===== src/rtl/button_debounce_pkg.sv =====
// Shared constants and types for the board button / LED user-interface blocks.
//   state_t          debouncer FSM states
//   CLK_HZ           board oscillator frequency
//   DEF_*_CYCLES     default debounce / first-repeat / repeat-interval cycle counts
//   max2()           helper for sizing counters from several parameters
package button_debounce_pkg;

  typedef enum logic [1:0] {
    IDLE,
    PRESS_WAIT,
    PRESSED,
    RELEASE_WAIT
  } state_t;

  localparam int unsigned CLK_HZ              = 50_000_000;
  localparam int unsigned DEF_DEBOUNCE_CYCLES = CLK_HZ / 50;  // 20 ms
  localparam int unsigned DEF_HOLD_CYCLES     = CLK_HZ / 2;   // 0.5 s
  localparam int unsigned DEF_REPEAT_CYCLES   = CLK_HZ / 10;  // 100 ms

  function automatic int unsigned max2(input int unsigned a, input int unsigned b);
    return (a > b) ? a : b;
  endfunction

endpackage


===== src/rtl/button_debounce_if.sv =====
// Button conditioning bundle: raw pin in, debounced level and strobes out.
//   btn_in         raw asynchronous pin
//   btn_level      debounced level, 1 = pressed
//   press_pulse    one-cycle strobe on accepted press
//   release_pulse  one-cycle strobe on accepted release
//   repeat_pulse   one-cycle strobe per auto-repeat while held
// master: the side driving the pin and consuming the strobes; slave: the debouncer.
interface button_debounce_if;

  logic btn_in;
  logic btn_level;
  logic press_pulse;
  logic release_pulse;
  logic repeat_pulse;

  modport master (
    output btn_in,
    input  btn_level, press_pulse, release_pulse, repeat_pulse
  );

  modport slave (
    input  btn_in,
    output btn_level, press_pulse, release_pulse, repeat_pulse
  );

endinterface


===== src/rtl/button_debounce_sync_2ff.sv =====
// Two-flop synchroniser for a single asynchronous input.
//   clk   destination clock
//   rst   synchronous, active-high reset; both flops load RESET_VAL
//   d     asynchronous input
//   q     synchronised output (two clk cycles of latency)
module sync_2ff #(
  parameter logic RESET_VAL = 1'b0
) (
  input  logic clk,
  input  logic rst,
  input  logic d,
  output logic q
);

  logic meta;

  always_ff @(posedge clk) begin
    if (rst) begin
      meta <= RESET_VAL;
      q    <= RESET_VAL;
    end else begin
      meta <= d;
      q    <= meta;
    end
  end

endmodule


===== src/rtl/button_debounce.sv =====
// Conditions one raw board pushbutton: polarity fix, 2-flop synchroniser,
// debounce FSM, single-cycle press/release strobes and held-key auto-repeat.
//   clk   system clock
//   rst   synchronous, active-high reset
//   bus   slave side of button_debounce_if (btn_in in; btn_level and strobes out)
// Parameters: DEBOUNCE_CYCLES (>=2) stable cycles before a level is accepted,
// HOLD_CYCLES (>=1) from press to first repeat, REPEAT_CYCLES between later
// repeats (0 = single repeat only), ACTIVE_LOW pin polarity.
module button_debounce
  import button_debounce_pkg::*;
#(
  parameter int unsigned DEBOUNCE_CYCLES = DEF_DEBOUNCE_CYCLES,
  parameter int unsigned HOLD_CYCLES     = DEF_HOLD_CYCLES,
  parameter int unsigned REPEAT_CYCLES   = DEF_REPEAT_CYCLES,
  parameter bit          ACTIVE_LOW      = 1'b1
) (
  input logic              clk,
  input logic              rst,
  button_debounce_if.slave bus
);

  localparam int unsigned DW = $clog2(DEBOUNCE_CYCLES);
  localparam int unsigned RW = $clog2(max2(max2(HOLD_CYCLES, REPEAT_CYCLES), 2));

  localparam logic [DW-1:0] D_LAST    = DW'(DEBOUNCE_CYCLES - 1);
  localparam logic [RW-1:0] H_LAST    = RW'(HOLD_CYCLES - 1);
  localparam logic [RW-1:0] R_LAST    = RW'((REPEAT_CYCLES == 0) ? 0 : REPEAT_CYCLES - 1);
  localparam bit            REPEAT_EN = (REPEAT_CYCLES != 0);

  logic          pin_pressed;
  logic          btn_s;
  state_t        state;
  logic [DW-1:0] dcnt;
  logic [RW-1:0] rcnt;
  logic          first_rep;
  logic          level;
  logic          press;
  logic          release_s;
  logic          repeat_s;

  // Polarity is folded in ahead of the synchroniser so both flops reset to
  // the released level (0) regardless of ACTIVE_LOW.
  assign pin_pressed = ACTIVE_LOW ? ~bus.btn_in : bus.btn_in;

  sync_2ff #(
    .RESET_VAL(1'b0)
  ) u_sync (
    .clk (clk),
    .rst (rst),
    .d   (pin_pressed),
    .q   (btn_s)
  );

  always_ff @(posedge clk) begin
    if (rst) begin
      state     <= IDLE;
      dcnt      <= '0;
      rcnt      <= '0;
      first_rep <= 1'b0;
      level     <= 1'b0;
      press     <= 1'b0;
      release_s <= 1'b0;
      repeat_s  <= 1'b0;
    end else begin
      press     <= 1'b0;
      release_s <= 1'b0;
      repeat_s  <= 1'b0;
      unique case (state)
        IDLE: begin
          if (btn_s) begin
            state <= PRESS_WAIT;
            dcnt  <= '0;
          end
        end
        PRESS_WAIT: begin
          if (!btn_s) begin
            state <= IDLE;
          end else if (dcnt == D_LAST) begin
            state     <= PRESSED;
            press     <= 1'b1;
            level     <= 1'b1;
            rcnt      <= '0;
            first_rep <= 1'b1;
          end else begin
            dcnt <= dcnt + 1'b1;
          end
        end
        PRESSED: begin
          if (!btn_s) begin
            // rcnt is left untouched so a release bounce resumes the hold timer
            state <= RELEASE_WAIT;
            dcnt  <= '0;
          end else if (first_rep && rcnt == H_LAST) begin
            repeat_s  <= 1'b1;
            rcnt      <= '0;
            first_rep <= 1'b0;
          end else if (!first_rep && REPEAT_EN && rcnt == R_LAST) begin
            repeat_s <= 1'b1;
            rcnt     <= '0;
          end else if (rcnt != '1) begin
            rcnt <= rcnt + 1'b1;
          end
        end
        RELEASE_WAIT: begin
          if (btn_s) begin
            state <= PRESSED;
          end else if (dcnt == D_LAST) begin
            state     <= IDLE;
            release_s <= 1'b1;
            level     <= 1'b0;
          end else begin
            dcnt <= dcnt + 1'b1;
          end
        end
        default: state <= IDLE;
      endcase
    end
  end

  assign bus.btn_level     = level;
  assign bus.press_pulse   = press;
  assign bus.release_pulse = release_s;
  assign bus.repeat_pulse  = repeat_s;

endmodule


===== src/flat_wrapper.sv =====
// flat-port wrapper written by rule: the top's interface ports become plain ports
module button_debounce_flat import button_debounce_pkg::*;
#(
  parameter int unsigned DEBOUNCE_CYCLES = DEF_DEBOUNCE_CYCLES,
  parameter int unsigned HOLD_CYCLES     = DEF_HOLD_CYCLES,
  parameter int unsigned REPEAT_CYCLES   = DEF_REPEAT_CYCLES,
  parameter bit          ACTIVE_LOW      = 1'b1
)
  (clk, rst, bus_btn_in, bus_btn_level, bus_press_pulse, bus_release_pulse, bus_repeat_pulse);
  button_debounce_if bus_i ();
  input logic clk;
  input logic rst;
  input wire logic [$bits(bus_i.btn_in)-1:0] bus_btn_in;
  output wire logic [$bits(bus_i.btn_level)-1:0] bus_btn_level;
  output wire logic [$bits(bus_i.press_pulse)-1:0] bus_press_pulse;
  output wire logic [$bits(bus_i.release_pulse)-1:0] bus_release_pulse;
  output wire logic [$bits(bus_i.repeat_pulse)-1:0] bus_repeat_pulse;
  assign bus_i.btn_in = bus_btn_in;
  assign bus_btn_level = bus_i.btn_level;
  assign bus_press_pulse = bus_i.press_pulse;
  assign bus_release_pulse = bus_i.release_pulse;
  assign bus_repeat_pulse = bus_i.repeat_pulse;
  button_debounce #(.DEBOUNCE_CYCLES(DEBOUNCE_CYCLES), .HOLD_CYCLES(HOLD_CYCLES), .REPEAT_CYCLES(REPEAT_CYCLES), .ACTIVE_LOW(ACTIVE_LOW)) u_core (.clk(clk), .rst(rst), .bus(bus_i));
endmodule

===== config.mk =====
export PLATFORM = ihp-sg13g2
export DESIGN_NAME = button_debounce_flat
export DESIGN_NICKNAME = d
export VERILOG_FILES = /design/src/rtl/button_debounce_pkg.sv /design/src/rtl/button_debounce_if.sv /design/src/rtl/button_debounce_sync_2ff.sv /design/src/rtl/button_debounce.sv /design/src/flat_wrapper.sv
export SDC_FILE = /design/constraint.sdc
export NUM_CORES = 1
export LEC_CHECK = 0
export BUFFER_PORTS_ARGS = -buffer_cell sg13g2_buf_2
export CAP_MARGIN = 20
export CORE_ASPECT_RATIO = 1.2
export CORE_MARGIN = 18
export CORE_UTILIZATION = 50
export DETAILED_ROUTE_END_ITERATION = 10
export PLACE_DENSITY = 0.71
export SKIP_LAST_GASP = 1
export SYNTH_ARGS = -nofsm -noshare
export SYNTH_HDL_FRONTEND = slang
export SYNTH_SLANG_ARGS = --single-unit

===== constraint.sdc =====
create_clock -name clk -period 1.5 [get_ports clk]
set_clock_uncertainty 0.1 [all_clocks]
set_input_delay 0.225 -clock clk [delete_from_list [all_inputs] [get_ports clk]]
set_output_delay 0.225 -clock clk [all_outputs]
set_load 0.01 [all_outputs]

===== ihp-sg13g2_excerpts/config.mk =====
# From ihp-sg13g2/config.mk (excerpt)
# The design's config.mk overrides what is set with ?=.
export DONT_USE_CELLS += \
sg13g2_lgcp_1 \
sg13g2_sighold \
sg13g2_slgcp_1 \
sg13g2_dfrbp_2
export IO_PLACER_V ?= Metal2
export IO_PLACER_H ?= Metal3
export CORE_MARGIN ?= 17.5
export PLACE_DENSITY ?= 0.65
export MIN_ROUTING_LAYER    ?= Metal2
export MAX_ROUTING_LAYER    ?= Metal5

===== ihp-sg13g2_excerpts/tech.lef =====
# From ihp-sg13g2/lef/sg13g2_tech.lef (excerpt)
LAYER Metal1
  TYPE ROUTING ;
  DIRECTION HORIZONTAL ;
  PITCH 0.42 ;
  WIDTH 0.16 ;
END Metal1
LAYER Metal2
  TYPE ROUTING ;
  DIRECTION VERTICAL ;
  PITCH 0.48 ;
  WIDTH 0.20 ;
END Metal2
LAYER Metal3
  TYPE ROUTING ;
  DIRECTION HORIZONTAL ;
  PITCH 0.42 ;
  WIDTH 0.20 ;
END Metal3
LAYER Metal4
  TYPE ROUTING ;
  DIRECTION VERTICAL ;
  PITCH 0.48 ;
  WIDTH 0.20 ;
END Metal4
LAYER Metal5
  TYPE ROUTING ;
  DIRECTION HORIZONTAL ;
  PITCH 0.42 ;
  WIDTH 0.20 ;
END Metal5
# From ihp-sg13g2/lef/sg13g2_stdcell.lef (excerpt)
SITE CoreSite
  CLASS CORE ;
  SIZE 0.48 BY 3.78 ;
END CoreSite

===== ihp-sg13g2_excerpts/setRC.tcl =====
# From ihp-sg13g2/setRC.tcl (excerpt)
# kohm/um and pF/um, for estimates until the routed wires are extracted.
set_layer_rc -layer Metal2 -resistance 2.53519E-03 -capacitance 1.69121E-04
set_layer_rc -layer Metal3 -resistance 1.54329E-03 -capacitance 1.82832E-04
set_layer_rc -layer Metal4 -resistance 6.31424E-04 -capacitance 1.66454E-04
set_layer_rc -layer Metal5 -resistance 6.84051E-04 -capacitance 8.57431E-05
set_wire_rc -signal -resistance 2.07259E-03 -capacitance 1.73072E-04
set_wire_rc -clock -resistance 2.48603E-03 -capacitance 1.44812E-04

===== ihp-sg13g2_excerpts/cells.lib =====
/* Parts of the Liberty data used for synthesis and timing (excerpt, values as in the source). It
   holds, for a selection of cell families, the type with the most instances after synthesis (run
   1). It also covers part of the worst setup path after synthesis (run 1). Some of that path's arcs
   have their delay table, in full. Of an arc's conditions, only those that set its delay on the
   path are kept. The other tables are samples, cut to their first index points. Other cells,
   attributes and tables are omitted. */
/* ihp-sg13g2/lib/sg13g2_stdcell_typ_1p20V_25C.lib */
library (sg13g2_stdcell_typ_1p20V_25C) {
  delay_model : table_lookup;
  capacitive_load_unit (1,pf);
  leakage_power_unit : "1pW";
  time_unit : "1ns";
  voltage_unit : "1V";
  nom_temperature : 25;
  nom_voltage : 1.2;
  operating_conditions (sg13g2_stdcell_typ_1p20V_25C) {
    process : 1;
    temperature : 25;
    voltage : 1.2;
  }
  power_lut_template (POWER_7x7ds1) {
    variable_1 : input_transition_time;
    variable_2 : total_output_net_capacitance;
  }
  lu_table_template (TIMING_DELAY_7x7ds1) {
    variable_1 : input_net_transition;
    variable_2 : total_output_net_capacitance;
  }
  power_lut_template (passive_POWER_7x1ds1) {
    variable_1 : input_transition_time;
  }
  cell (sg13g2_a21oi_1) {
    area : 9.072;
    cell_leakage_power : 114.477;
    pin (Y) {
      direction : "output";
      function : "!((A1*A2)+B1)";
      max_capacitance : 0.3;
      internal_power () {
        related_pin : "B1";
        rise_power (POWER_7x7ds1) {
          index_1 ("0.0186, 0.0966, 0.174");
          index_2 ("0.001, 0.0234");
          values ( \
            "0.00220478, 0.00264468", \
            "0.00214634, 0.00240001", \
            "0.00229774, 0.00232475" \
          );
        }
      }
    }
    pin (A1) {
      direction : "input";
      capacitance : 0.00301392;
      rise_capacitance : 0.00298592;
      fall_capacitance : 0.00304192;
    }
    pin (A2) {
      direction : "input";
      capacitance : 0.00304949;
      rise_capacitance : 0.00309582;
      fall_capacitance : 0.00300316;
    }
    pin (B1) {
      direction : "input";
      capacitance : 0.00287829;
      rise_capacitance : 0.0029488;
      fall_capacitance : 0.00280779;
    }
  }
  cell (sg13g2_and4_1) {
    area : 14.5152;
    pin (X) {
      direction : "output";
      function : "(A*B*C*D)";
      max_capacitance : 0.3;
      timing () {
        related_pin : "B";
        timing_sense : positive_unate;
        timing_type : combinational;
        cell_rise (TIMING_DELAY_7x7ds1) {
          index_1 ("0.0186, 0.0966, 0.174, 0.3294, 0.6408, 1.263, 2.5074");
          index_2 ("0.001, 0.0234, 0.039, 0.0648, 0.108, 0.18, 0.3");
          values ( \
            "0.127583, 0.210797, 0.255763, 0.328406, 0.44857, 0.647727, 0.979931", \
            "0.157046, 0.240545, 0.285983, 0.35858, 0.478557, 0.678141, 1.0117", \
            "0.18056, 0.26552, 0.311143, 0.383898, 0.504006, 0.703886, 1.036", \
            "0.217087, 0.304998, 0.350972, 0.42413, 0.544678, 0.744496, 1.07682", \
            "0.270831, 0.3647, 0.411112, 0.48413, 0.604255, 0.804193, 1.13718", \
            "0.345623, 0.453648, 0.501508, 0.574126, 0.69408, 0.894551, 1.22651", \
            "0.453219, 0.583462, 0.636456, 0.712449, 0.833553, 1.03429, 1.36555" \
          );
        }
      }
    }
    pin (A) {
      direction : "input";
      capacitance : 0.00236977;
      rise_capacitance : 0.0023564;
      fall_capacitance : 0.00238314;
    }
    pin (B) {
      direction : "input";
      capacitance : 0.00249579;
      rise_capacitance : 0.00253026;
      fall_capacitance : 0.00246131;
    }
    pin (C) {
      direction : "input";
      capacitance : 0.00249119;
      rise_capacitance : 0.00253497;
      fall_capacitance : 0.00244741;
    }
    pin (D) {
      direction : "input";
      capacitance : 0.00249915;
      rise_capacitance : 0.00255237;
      fall_capacitance : 0.00244592;
    }
  }
  cell (sg13g2_dfrbpq_1) {
    area : 48.9888;
    cell_leakage_power : 510.516;
    pin (Q) {
      direction : "output";
      function : "IQ";
      max_capacitance : 0.3;
    }
    pin (CLK) {
      direction : "input";
      capacitance : 0.00276968;
      rise_capacitance : 0.00296935;
      fall_capacitance : 0.00253673;
      internal_power () {
        rise_power (passive_POWER_7x1ds1) {
          index_1 ("0.0186, 0.0966");
          values ( \
            "0.0110468, 0.0106605" \
          );
        }
      }
    }
    pin (D) {
      direction : "input";
      capacitance : 0.00141962;
      rise_capacitance : 0.00140953;
      fall_capacitance : 0.00142972;
    }
    pin (RESET_B) {
      direction : "input";
      capacitance : 0.00508666;
      rise_capacitance : 0.00509659;
      fall_capacitance : 0.00507838;
    }
    ff (IQ,IQN) {
      clear : "RESET_B'";
      clocked_on : "CLK";
      next_state : "D";
    }
  }
  cell (sg13g2_nand2_1) {
    area : 7.2576;
    cell_leakage_power : 81.2456;
    pin (Y) {
      direction : "output";
      function : "!(A*B)";
      max_capacitance : 0.3;
    }
    pin (A) {
      direction : "input";
      capacitance : 0.00288593;
      rise_capacitance : 0.00292764;
      fall_capacitance : 0.00284422;
    }
    pin (B) {
      direction : "input";
      capacitance : 0.00297812;
      rise_capacitance : 0.00309603;
      fall_capacitance : 0.0028602;
    }
  }
  cell (sg13g2_nor2_1) {
    area : 7.2576;
    cell_leakage_power : 82.9235;
    pin (Y) {
      direction : "output";
      function : "!(A+B)";
      max_capacitance : 0.3;
      timing () {
        related_pin : "B";
        timing_sense : negative_unate;
        timing_type : combinational;
        cell_rise (TIMING_DELAY_7x7ds1) {
          index_1 ("0.0186, 0.0966, 0.174, 0.3294, 0.6408, 1.263, 2.5074");
          index_2 ("0.001, 0.0234, 0.039, 0.0648, 0.108, 0.18, 0.3");
          values ( \
            "0.0354437, 0.167884, 0.257977, 0.406183, 0.654438, 1.06774, 1.75696", \
            "0.0583183, 0.203188, 0.293381, 0.442158, 0.690831, 1.10461, 1.79402", \
            "0.0706742, 0.236449, 0.327929, 0.476635, 0.725244, 1.14, 1.82824", \
            "0.0875366, 0.294866, 0.395804, 0.54924, 0.798443, 1.21217, 1.90141", \
            "0.110238, 0.382659, 0.507416, 0.682432, 0.944948, 1.36212, 2.05097", \
            "0.139966, 0.503209, 0.664244, 0.885028, 1.19355, 1.64636, 2.34522", \
            "0.178398, 0.659607, 0.878351, 1.16965, 1.5666, 2.11326, 2.89652" \
          );
        }
      }
    }
    pin (A) {
      direction : "input";
      capacitance : 0.00304068;
      rise_capacitance : 0.00301218;
      fall_capacitance : 0.00306918;
    }
    pin (B) {
      direction : "input";
      capacitance : 0.00291906;
      rise_capacitance : 0.00299277;
      fall_capacitance : 0.00284534;
    }
  }
  cell (sg13g2_xnor2_1) {
    area : 14.5152;
    pin (Y) {
      direction : "output";
      function : "!(A^B)";
      max_capacitance : 0.3;
      timing () {
        related_pin : "B";
        timing_sense : positive_unate;
        timing_type : combinational;
        when : "A";
        cell_fall (TIMING_DELAY_7x7ds1) {
          index_1 ("0.0186, 0.0966, 0.174, 0.3294, 0.6408, 1.263, 2.5074");
          index_2 ("0.001, 0.0234, 0.039, 0.0648, 0.108, 0.18, 0.3");
          values ( \
            "0.0719399, 0.16319, 0.226812, 0.332832, 0.510714, 0.807499, 1.30246", \
            "0.103958, 0.197621, 0.261463, 0.36738, 0.544958, 0.841922, 1.3369", \
            "0.124748, 0.219568, 0.283388, 0.389361, 0.566959, 0.863857, 1.35867", \
            "0.154555, 0.252014, 0.315671, 0.421833, 0.598694, 0.895938, 1.39053", \
            "0.19492, 0.296388, 0.360298, 0.466335, 0.643191, 0.939194, 1.43381", \
            "0.244924, 0.354675, 0.419307, 0.524735, 0.701758, 0.997893, 1.49123", \
            "0.304219, 0.432399, 0.497355, 0.60497, 0.782212, 1.07803, 1.5721" \
          );
        }
      }
    }
    pin (A) {
      direction : "input";
      capacitance : 0.00562179;
      rise_capacitance : 0.00565498;
      fall_capacitance : 0.0055886;
    }
    pin (B) {
      direction : "input";
      capacitance : 0.00508831;
      rise_capacitance : 0.00510961;
      fall_capacitance : 0.00506701;
    }
  }
}

# Cells and area after synthesis (run 1), for the excerpt's cell types
[synth_cell_usage] cell_type="dfrbpq_1" n=54 total_area_um2=2645.4
[synth_cell_usage] cell_type="nor2_1" n=38 total_area_um2=275.8
[synth_cell_usage] cell_type="a21oi_1" n=32 total_area_um2=290.3
[synth_cell_usage] cell_type="nand2_1" n=30 total_area_um2=217.7
[synth_cell_usage] cell_type="and4_1" n=13 total_area_um2=188.7
[synth_cell_usage] cell_type="xnor2_1" n=6 total_area_um2=87.1
[synth_cell_usage] cell_type="types not in the excerpt (27)" n=192 total_area_um2=1948.6
[synth_cell_usage] cell_type="all cells" n=365 total_area_um2=5653.6

# Slew, load and delay along the worst setup path after synthesis (run 1)
# OpenSTA, ideal clock, no wires.
[synth_launch] path_kind="reg2reg" launch_clock_arrival_ns=0.0000
[synth_path_arcs] cell_type="dfrbpq_1" arc="CLK -> Q" edge_in_out="rise -> rise" in_slew_ns=0.0000 load_cap_pF=0.0224 cell_delay_ns=0.2096 out_arrival_ns=0.2096
[synth_path_arcs] cell_type="xor2_1" arc="A -> X" edge_in_out="rise -> rise" in_slew_ns=0.0994 load_cap_pF=0.0304 cell_delay_ns=0.2837 out_arrival_ns=0.4933
[synth_path_arcs] cell_type="and4_1" arc="D -> X" edge_in_out="rise -> rise" in_slew_ns=0.2769 load_cap_pF=0.0156 cell_delay_ns=0.2652 out_arrival_ns=0.7586
[synth_path_arcs] cell_type="and4_1" arc="B -> X" edge_in_out="rise -> rise" in_slew_ns=0.0893 load_cap_pF=0.0027 cell_delay_ns=0.1605 out_arrival_ns=0.9191
[synth_path_arcs] cell_type="buf_2" arc="A -> X" edge_in_out="rise -> rise" in_slew_ns=0.0382 load_cap_pF=0.0207 cell_delay_ns=0.0957 out_arrival_ns=1.0148
[synth_path_arcs] cell_type="nand4_1" arc="C -> Y" edge_in_out="rise -> fall" in_slew_ns=0.0538 load_cap_pF=0.0051 cell_delay_ns=0.1234 out_arrival_ns=1.1382
[synth_path_arcs] cell_type="xnor2_1" arc="B -> Y" edge_in_out="fall -> fall" in_slew_ns=0.0997 load_cap_pF=0.0028 cell_delay_ns=0.1125 out_arrival_ns=1.2507
[synth_path_arcs] cell_type="nor2_1" arc="B -> Y" edge_in_out="fall -> rise" in_slew_ns=0.0407 load_cap_pF=0.0014 cell_delay_ns=0.0444 out_arrival_ns=1.2951
[synth_capture] arrival_ns=1.2951 t_required_ns=1.2777 setup_slack_ns=-0.0174

==> results of run 1 <==
cells in the mapped netlist (5+ instances only):
library cell and n:
a21oi_1 32, and2_1 15, and4_1 13, buf_1 11, dfrbpq_1 54, inv_1 18, nand2_1 30, nand2b_1 7
nand3_1 26, nand4_1 25, nor2_1 38, nor2b_1 5, nor3_1 9, nor4_1 8, o21ai_1 22, or4_1 5
xnor2_1 6, xor2_1 13
power breakdown:
| part | internal (mW) | total [mW] | switching (mW) |
|---|---|---|---|
| logic | 0.0157 | 0.0580 | 0.0423 |
| registers | 1.94 | 1.95 | 0.00364 |
| clock network | 0.263 | 0.588 | 0.325 |
repair_timing:
item	CTS	global route
gates cloned	0	0
resized for setup	1	20
hold endpoints to repair	1	0
endpoints found under the setup margin	14	35
pin swaps	3	28
setup buffers	2	14
hold buffers	1	0
cells by family (layout without fill, tap and decap cells):
logic type / count (synthesis) / after routing / synth area share [%]
AO/OA/AOI/OAI: 61 / 61 / 10.3
XOR/XNOR: 19 / 19 / 4.88
buffers and inverters: 33 / 134 / 4.56
flip-flops: 54 / 54 / 46.8
multiplexers: 1 / 1 / 0.353
other: 1 / 54 / 0.128
AND/OR/NAND/NOR: 196 / 196 / 33.0
metal layers:
metal	part of all wire, %	routed length (um)	vias to the layer above	track usage [%]
Metal1	-	-	1589	-
Metal2	57	5950	1352	21.3
Metal3	37	3880	112	9.75
Metal4	5.9	620	0	0.160
Metal5	0	0	-	0
layout make-up:
type                    count  area, um^2
repair buffers            100         875
tie cells                  54         392
multi-input cells         277        2800
flip-flops and latches     54        2660
clock inverters             2        10.9
fillers                   569        3940
inverters                  18        98.0
clock buffers              14         167
registers in the layout, indices dropped and copies added, names as in the netlist:
name and flops:
u_core.bus.btn_level 1, u_core.bus.press_pulse 1, u_core.bus.release_pulse 1, u_core.bus.repeat_pulse 1
u_core.dcnt 20, u_core.first_rep 1, u_core.rcnt 25, u_core.state 2
u_core.u_sync.meta 1, u_core.u_sync.q 1
layout by cell type, fill, tap and decap left out, types with 2 or more instances in the layout:
cell,netlist,final
nand3_1,26,26
and3_1,4,3
buf_2,1,15
xor2_1,13,13
a21oi_2,1,3
nor3_1,9,9
o21ai_1,22,22
buf_8,3,6
and2_1,15,15
a221oi_1,2,2
nor2b_1,5,4
inv_1,18,20
nor2_1,38,38
a22oi_1,3,3
or4_1,5,5
tiehi,1,54
dfrbpq_1,54,47
xnor2_1,6,6
a21oi_1,32,30
nor4_1,8,4
buf_4,0,11
nand4_1,25,25
dfrbpq_2,0,7
nor4_2,1,5
buf_1,11,81
and4_1,13,12
nand2_1,30,30
nand2b_1,7,7
or2_1,4,4
nand3b_1,3,3
worst max-delay path: cells and delay by family, from the launching register on:
kind	cells	cell delay (ps)
buf+inv	2	220
compound gates	2	260
flops	1	190
simple gates	4	580
through the flow:
stage / utilization [%] / TNS [ps] / total power [mW]
after global routing: 64.0 / -585 / 2.68
final: 64.0 / 0 / 2.59
after detailed placement: 60.2 / -156 / 2.03
after floorplan: - / 0 / 2.01
after CTS: 62.2 / 0 / 2.61
after global placement: 60.2 / -25.2 / 2.03
final timing paths:
path	from	endpoint	cells after the start
setup / recovery	u_core.dcnt[12]$_SDFFE_PP0P_	u_core.rcnt[6]$_SDFFE_PP0P_	8
hold / removal	u_core.u_sync.meta$_SDFF_PP0_	u_core.u_sync.q$_SDFF_PP0_	1
setup reg to reg	u_core.dcnt[12]$_SDFFE_PP0P_	u_core.rcnt[6]$_SDFFE_PP0P_	8
hold reg to reg	u_core.u_sync.meta$_SDFF_PP0_	u_core.u_sync.q$_SDFF_PP0_	1
==> metrics.md, run 1 <==
| Metric | Value |
|---|---|
| Final Hold Fails | `0` |
| Syn avg cell area | `15.5 um^2` |
| Non-Filler Instances | `519` |
| Deepest level of the CTS H-tree | `3` |
| Fin. max-slew vios | `0` |
| Antenna violations before repair | `0` |
| Slack of the worst reg-to-reg path | `30 ps` |
| Worst slack at placement | `-76.6 ps` |
| Finished Cell Area | `7000 um^2` |
| Die Y | `152 um` |
| Post-route minimum period | `1470 ps` |
| Max_slew headroom | `88.8%` |
| Final routed DRC violation total | `0` |
| Yosys reg bits | `54` |
| Count of warnings emitted by yosys | `1` |
| GRT Resource Usage Total | `7.45%` |
| TritonCTS buffer count | `9` |
| Cell Count Post-Placement | `486` |
| Clk buf depth | `2` |
| CTS tree | `done` |
| Crit end category | `flip-flop` |
| Ratio of cells with drive above 1 in the final layout | `10.4%` |
| Final setup violation count | `0` |
| Top Ports | `7` |
| Die area | `20300 um^2` |
| Leak pwr | `273 nW` |
| Placer's final routability congestion estimate | `0.440` |
| CP Cell Sequence | `nand2b_1, nor4_2, nand3b_1, a21oi_2, buf_1, buf_8, nand4_1, a21oi_1` |
| Arr. time, crit path | `1490 ps` |
| Worst-Skew Late Latency | `240 ps` |
| Number of global-route vias before repair | `2943` |
| Netlist cell types | `33` |
| Hold WC Path Type | `flip-flop to flip-flop` |
| CP Class | `flip-flop to flip-flop` |
| Cells after Synth | `365` |
| Core Rows | `30` |
| Well Taps | `0` |
| F_max | `679 MHz` |
| Worst hold margin | `164 ps` |
| Crit path max fanout | `7` |
| Post-DP HPWL | `7780 um` |
| Seq/Total Area, Yosys | `46.8%` |
| Die span in x | `133 um` |
| Mapped cell area | `5650 um^2` |
| CP Data Required Time | `1510 ps` |
| Final ANT Viol Nets | `0` |
| First-pass GRT wire length | `17500 um` |
| Number of diodes | `0` |
| WL per Instance | `20.1 um` |
| Area of the core | `10900 um^2` |
| DP Area | `6590 um^2` |
| Drt pass-1 iters | `4` |
| P&R area growth vs syn | `23.9%` |
| First DRT Iteration DRCs | `214` |
| RSZ-0062 raised after global routing | `true` |
| Main flop type after synthesis | `dfrbpq_1` |
| Synth top area cells | `dfrbpq_1 (47%), a21oi_1 (5.1%), nor2_1 (4.9%)` |
| Number of max-cap violations | `0` |
| Post-layout nets | `517` |
| CP max stage delay | `190 ps` |
| Overflow left after global routing | `0` |
| Share of the synthesized area in the top cell type | `46.8%` |
| Largest net degree at the start of global routing | `9` |
| Root Buffer | `buf_4` |
| CP startpoint kind | `flip-flop` |
| Worst-Margin Slew | `281 ps` |
| Final Cycle Share | `98.2%` |
| I/O Buffers | `6` |
| Reg clk slew, reported paths | `50 ps` |
| Max-fanout violation count | `0` |
| Via density | `5.88` |
| Setup ws final | `26.5 ps` |
| Initial cell density of the core | `51.7%` |
| Peak supply drop | `2540 uV` |
| Area leader, netlist | `dfrbpq_1` |
| Drt total wl | `10500 um` |
| Outcome | `completed` |
| Vias | `3053` |
| CP max-delay cell | `dfrbpq_2` |
| PD cells | `370 nW/um^2` |
| CTS sink cnt | `54` |
Note: power is estimated with default switching activity, not from simulation.
==> run 2, diff against run 1 <==
--- a/config.mk
+++ b/config.mk
@@ -5,6 +5,7 @@
 export SDC_FILE = /design/constraint.sdc
 export NUM_CORES = 1
 export LEC_CHECK = 0
+export ABC_AREA = 1
 export BUFFER_PORTS_ARGS = -buffer_cell sg13g2_buf_2
 export CAP_MARGIN = 20
 export CORE_ASPECT_RATIO = 1.2
==> run 2 against run 1 <==
The flow now finishes with violations (setup timing). Sequential power hardly changed. Largest cell class unchanged. Highest routed layer is now Metal5. Power is 1.5% lower. Via count is 9.6% higher. Core utilization is 8.1 points higher.
==> metrics.md, run 2 <==
| Metric | Value |
|---|---|
| Outcome | `finished with violations` |
| Failing checks | `setup timing` |
| TritonCTS buffer count | `9` |
| Hold Crit Start | `bus_btn_in` |
| Max-fanout violation count | `0` |
| I/O Buffers | `6` |
| Biggest regs | `u_core.rcnt (25), u_core.dcnt (20), u_core.state (2)` |
| Well Taps | `0` |
| Sequential group share of total power | `76.0%` |
| F_max | `523 MHz` |
| WL Metal4 | `955 um` |
| Worst-Skew Late Latency | `240 ps` |
| Number of diodes | `0` |
| Number of max-cap violations | `0` |
| CP Depth | `20` |
| First DRT Iteration DRCs | `287` |
| Synth top area cells | `dfrbpq_1 (48%), nor2_1 (9.1%), nand2_1 (8.9%)` |
| Netlist cell types | `26` |
| DP Area | `6900 um^2` |
| Drt total wl | `11900 um` |
| Post-CTS Hold Buffers | `0` |
| Count of warnings emitted by yosys | `1` |
| Cell mode on critical path | `buf_1` |
| CP max stage delay | `200 ps` |
| Most frequent cells in the layout | `buf_1 (137), tiehi (54), dfrbpq_1 (53)` |
| Non-Filler Instances | `626` |
| Mapped cell area | `5530 um^2` |
| CP bufs+invs | `17` |
| Final ANT Viol Nets | `0` |
| Leak pwr | `229 nW` |
| Final routed DRC violation total | `0` |
| Number of global-route vias before repair | `3298` |
| Post-layout nets | `629` |
| Antenna violations before repair | `0` |
| CP Cell Sequence | `nand3_1, nor2_2, buf_1, buf_1, buf_1, buf_1, buf_1, buf_1, buf_1, buf_1, buf_1, buf_1, buf_1, buf_1, buf_1, buf_1, buf_1, buf_1, buf_1, a21oi_1` |
| CP Data Required Time | `1520 ps` |
| Cells after Synth | `404` |
| Yosys reg bits | `54` |
| Deepest level of the CTS H-tree | `3` |
| Finished Cell Area | `7810 um^2` |
| Die span in x | `132 um` |
| Drt pass-1 iters | `5` |
| Clk buf depth | `2` |
| Top Ports | `7` |
| Seq/Total Area, Yosys | `47.9%` |
| Combinational group share of total power | `2.5%` |
| Crit path max fanout | `3` |
| Hold Crit Depth | `2` |
| Metal3 Routed Length | `4010 um` |
| Main flop type after synthesis | `dfrbpq_1` |
| Final Hold Fails | `0` |
| Die Y | `151 um` |
| Switching Share | `14.6%` |
| WL per Instance | `19.0 um` |
| Peak supply drop | `2790 uV` |
| Fin. max-slew vios | `0` |
| Pint | `2.18 mW` |
| Crit end category | `flip-flop` |
| CP Class | `flip-flop to flip-flop` |
| Critical Path Start | `u_core.dcnt[2]$_SDFFE_PP0P_` |
| RR Startpoint | `u_core.dcnt[2]$_SDFFE_PP0P_` |
| Share of the synthesized area in the top cell type | `47.9%` |
| Die area | `20000 um^2` |
| Initial cell density of the core | `51.0%` |
| Root Buffer | `buf_4` |
| Placer's final routability congestion estimate | `0.451` |
| CP startpoint kind | `flip-flop` |
| Commonest cells in the netlist | `nor2_1 (69), nand2_1 (68), dfrbpq_1 (54)` |
| Overflow left after global routing | `0` |
| Area leader, netlist | `dfrbpq_1` |
| Vias | `3346` |
| CTS tree | `done` |
| Reg-to-Reg End | `u_core.dcnt[5]$_SDFFE_PP0P_` |
| Net Sw Power | `373 uW` |
| Max FFs per register | `25` |
| Post-route minimum period | `1910 ps` |
| Largest net degree at the start of global routing | `9` |
| Syn avg cell area | `13.7 um^2` |
| Arr. time, crit path | `1930 ps` |
| RSZ-0062 raised after global routing | `true` |
| Reg clk slew, reported paths | `50 ps` |
| Worst hold margin | `42.6 ps` |
| P&R area growth vs syn | `41.3%` |
| Core Rows | `30` |
| Ratio of cells with drive above 1 in the final layout | `24.8%` |
| Final setup violation count | `46` |
| FILL cells | `519` |
| First-pass GRT wire length | `19300 um` |
| Final Cycle Share | `128%` |
| Most flops, register | `u_core.rcnt` |
| Setup ws final | `-414 ps` |
| Reg2reg path depth | `20` |
| Via density | `5.35` |
| Worst hold endpoint | `u_core.u_sync.meta$_SDFF_PP0_` |
| Slack of the worst reg-to-reg path | `-410 ps` |
| Clock network power share | `21.5%` |
| Worst slack at placement | `-350 ps` |
| GRT Resource Usage Total | `8.55%` |
| CP max-delay cell | `dfrbpq_2` |
| Register Area | `2650 um^2` |
| CTS sink cnt | `54` |
| Area of the core | `10800 um^2` |
| Count leader, synth | `nor2_1` |
| Multi-input combinational cell area | `2900 um^2` |
| Hold WC Path Type | `input pin to flip-flop` |
| Worst-Margin Slew | `256 ps` |
| Final Power | `2.55 mW` |
| Max_slew headroom | `89.8%` |
| CP delay by family, top | `buffers and inverters` |
| Post-DP HPWL | `8060 um` |
| Cell Count Post-Placement | `573` |
| Commonest non-fill, non-tap cell in the layout | `buf_1` |
| PD cells | `327 nW/um^2` |
| DRT Metal2 WL | `6860 um` |
## run 2: changes by cell type in the layout (fill, tap and decap cells not counted), sizes merged, moves of 11 or more
cell / change
nor2: +41
nand4: -18
inv: +30
nand2: +40
nand3: +13
and2: -12
nor3: +19
and4: -13
o21ai: -14
buf: +64
xor2: -11
## run 2: logic make-up (layout without fill, tap and decap cells)
group                     Yosys count  after routing  share of synthesized area, %
and+or+nand+nor                   253            253                          38.5
other                               1             54                         0.131
buffers and inverters              58            227                          6.73
DFF                                54             54                          47.9
AOI/OAI and AO/OA                  33             33                          5.45
xor gates and xnor gates            5              5                          1.31
## run 2: per-layer routing
| layer | share of wire, % | GRT usage (%) |
|---|---|---|
| Metal2 | 58 | 26.2 |
| Metal3 | 34 | 10.2 |
| Metal4 | 8.1 | 0.347 |
| Metal5 | 0.33 | 0 |
## run 2: worst max-delay path by stage
stage | endpoint
final | u_core.dcnt[5]$_SDFFE_PP0P_
after global placement | u_core.rcnt[1]$_SDFFE_PP0P_
after global routing | u_core.dcnt[5]$_SDFFE_PP0P_
after detailed placement | u_core.rcnt[1]$_SDFFE_PP0P_
after CTS | u_core.rcnt[1]$_SDFFE_PP0P_
after floorplan | u_core.rcnt[10]$_SDFFE_PP0P_
## run 2: metrics by stage
step	util, %	setup TNS [ps]
4_1_cts	70.0	-9220
5_1_grt	72.1	-20090
3_5_place_dp	63.7	-9350
2_1_floorplan	-	-6170
3_3_place_gp	63.7	-6820
6_report	72.1	-12740
## run 2: power groups by stage
stage          Clock [mW]  Combinational (mW)  Sequential (mW)
5_1_grt             0.615              0.0718             1.94
6_report            0.550              0.0627             1.94
3_5_place_dp            0              0.0483             1.97
4_1_cts             0.564              0.0558             1.94
3_3_place_gp            0              0.0477             1.97
2_1_floorplan           0              0.0331             1.97
## run 2: layout make-up
class	count	share of cell area, %
multi-input combinational	291	37.1
sequential	54	33.9
timing repair buffer	168	18.4
tie	54	5.02
inverter	48	3.74
clock buffer	9	1.67
clock inverter	2	0.139
## run 2: what timing repair did
item | in CTS | in global routing
setup buffers | 38 | 13
endpoints found under the setup margin | 45 | 49
hold endpoints to repair | 0 | 0
gates resized for setup | 59 | 51
gates cloned | 0 | 0
pin swaps | 20 | 25
==> run 3, diff against run 2 <==
--- a/config.mk
+++ b/config.mk
@@ -5,11 +5,9 @@
 export SDC_FILE = /design/constraint.sdc
 export NUM_CORES = 1
 export LEC_CHECK = 0
-export ABC_AREA = 1
 export BUFFER_PORTS_ARGS = -buffer_cell sg13g2_buf_2
 export CAP_MARGIN = 20
 export CORE_ASPECT_RATIO = 1.2
-export CORE_MARGIN = 18
 export CORE_UTILIZATION = 50
 export DETAILED_ROUTE_END_ITERATION = 10
 export PLACE_DENSITY = 0.71
==> run 3 against run 2 <==
The flow now finishes without violations. Global-route usage is 1.0 points lower. Die area is 0.26% higher. Count of clock-buffer cells in the layout grew 5. Largest cell class unchanged.
==> metrics.md, run 3 (synthesized netlist as in run 1, its figures left out) <==
| Metric | Value |
|---|---|
| Biggest regs | `u_core.rcnt (25), u_core.dcnt (20), u_core.state (2)` |
| Antenna violations before repair | `0` |
| Vias | `3091` |
| Crit path max fanout | `5` |
| Core Rows | `30` |
| CTS tree | `done` |
| I/O Buffers | `6` |
| Metal4 usage | `0.347%` |
| Post-DP HPWL | `7910 um` |
| Hold WC Path Type | `input pin to flip-flop` |
| Die Y | `151 um` |
| DRT Metal2 WL | `5820 um` |
| Area of the core | `10900 um^2` |
| Max FFs per register | `25` |
| Metal3 Routed Length | `3850 um` |
| Ratio of cells with drive above 1 in the final layout | `10.5%` |
| Combinational group share of total power | `2.1%` |
| Initial cell density of the core | `51.7%` |
| Reg clk slew, reported paths | `50 ps` |
| RSZ-0062 raised after global routing | `true` |
| Finished Cell Area | `6940 um^2` |
| Switching Share | `14.2%` |
| Deepest level of the CTS H-tree | `3` |
| Drt total wl | `10500 um` |
| Worst-Skew Late Latency | `240 ps` |
| WL Metal4 | `790 um` |
| Pint | `2.22 mW` |
| Commonest non-fill, non-tap cell in the layout | `buf_1` |
| Sequential group share of total power | `75.3%` |
| Final setup violation count | `0` |
| CP Class | `flip-flop to flip-flop` |
| Via density | `6.01` |
| Clock network power share | `22.6%` |
| Cell Count Post-Placement | `481` |
| GRT Metal3 Usage | `10.1%` |
| Arr. time, crit path | `1480 ps` |
| Largest net degree at the start of global routing | `9` |
| TritonCTS buffer count | `9` |
| GRT Resource Usage Total | `7.50%` |
| Die area | `20000 um^2` |
| Max_slew headroom | `88.7%` |
| Number of max-cap violations | `0` |
| DP Area | `6500 um^2` |
| Worst slack at placement | `-53.7 ps` |
| Post-route minimum period | `1470 ps` |
| Most frequent cells in the layout | `buf_1 (77), tiehi (54), dfrbpq_1 (48)` |
| First DRT Iteration DRCs | `271` |
| Clk buf depth | `2` |
| CP startpoint kind | `flip-flop` |
| CP Data Required Time | `1510 ps` |
| CTS sink cnt | `54` |
| Non-Filler Instances | `514` |
| CP Cell Sequence | `nand4_1, buf_2, nor4_2, buf_2, nand2b_1, nor4_2, nand3_1, o21ai_1` |
| GR peak layer | `Metal2` |
| CP max-delay cell | `dfrbpq_1` |
| Drt pass-1 iters | `5` |
| WL per Instance | `20.4 um` |
| P&R area growth vs syn | `22.7%` |
| Die span in x | `132 um` |
| Net Sw Power | `367 uW` |
| Post-layout nets | `512` |
| Final routed DRC violation total | `0` |
| Outcome | `completed` |
| Setup ws final | `30.7 ps` |
| Placer's final routability congestion estimate | `0.444` |
| Final Power | `2.59 mW` |
| Peak supply drop | `2860 uV` |
| Crit end category | `flip-flop` |
| FILL cells | `577` |
| Overflow left after global routing | `0` |
| Number of global-route vias before repair | `3020` |
| Most flops, register | `u_core.rcnt` |
| CP max stage delay | `230 ps` |
| Leak pwr | `274 nW` |
| Root Buffer | `buf_4` |
| Final ANT Viol Nets | `0` |
| Final Hold Fails | `0` |
| Max-fanout violation count | `0` |
| Fin. max-slew vios | `0` |
| Metal2 usage | `20.9%` |
| First-pass GRT wire length | `17500 um` |
| F_max | `681 MHz` |
| Final Cycle Share | `98.0%` |
| Number of diodes | `0` |
| Well Taps | `0` |
| Worst-Margin Slew | `284 ps` |
| Setup Total Neg Slack | `0 ps` |
| PD cells | `373 nW/um^2` |
| Top Ports | `7` |
-- run 3: cell type report --
cell class	count	area (um^2)	area share (%)
clock buffers	14	167	2.41
inverters	18	98.0	1.41
flip-flops and latches	54	2660	38.3
tie cells	54	392	5.65
multi-input cells	277	2810	40.5
clock inverters	2	10.9	0.157
repair buffers	95	802	11.6
-- run 3: worst paths after layout --
path	slack, ps	to	from	cells past startpoint
max	30	u_core.rcnt[16]$_SDFFE_PP0P_	u_core.rcnt[2]$_SDFFE_PP0P_	8
max reg2reg	30	u_core.rcnt[16]$_SDFFE_PP0P_	u_core.rcnt[2]$_SDFFE_PP0P_	8
min	70	u_core.rcnt[7]$_SDFFE_PP0P_	rst	2
min reg2reg	170	u_core.u_sync.q$_SDFF_PP0_	u_core.u_sync.meta$_SDFF_PP0_	1
-- run 3: power groups by stage --
stage                     Combinational (mW)  Clock (mW)  Sequential [mW]
after floorplan                       0.0337           0             1.98
after global placement                0.0502           0             1.98
after detailed placement              0.0508           0             1.98
after CTS                             0.0527       0.613             1.95
after global routing                  0.0634       0.667             1.94
final                                 0.0547       0.585             1.95
-- run 3: worst max-delay path, delay by kind of cell (launching register included) --
kind                   cells  cell delay [ps]
AOI/OAI and AO/OA          1               60
buffers and inverters      2              250
DFF                        1              230
and+or+nand+nor            5              690
-- run 3: layer usage --
layer	vias to the layer above	share of wire, %
Metal3	151	37
Metal4	0	7.5
Metal2	1355	56
Metal1	1585	-
Metal5	-	0
-- run 3: metrics by stage --
step           hold WS [ps]  utilization [%]
4_1_cts                38.5             61.4
5_1_grt                47.7             63.4
6_report               68.9             63.4
2_1_floorplan           146                -
3_3_place_gp            148             59.4
3_5_place_dp            152             59.4
-- run 3: timing repair --
action,4_1_cts,5_1_grt
pin swaps,2,21
setup buffers,0,16
cloned,0,0
hold buffers,1,0
endpoints found under the hold margin,1,0
setup endpoints to repair,19,30
resized for setup,3,21
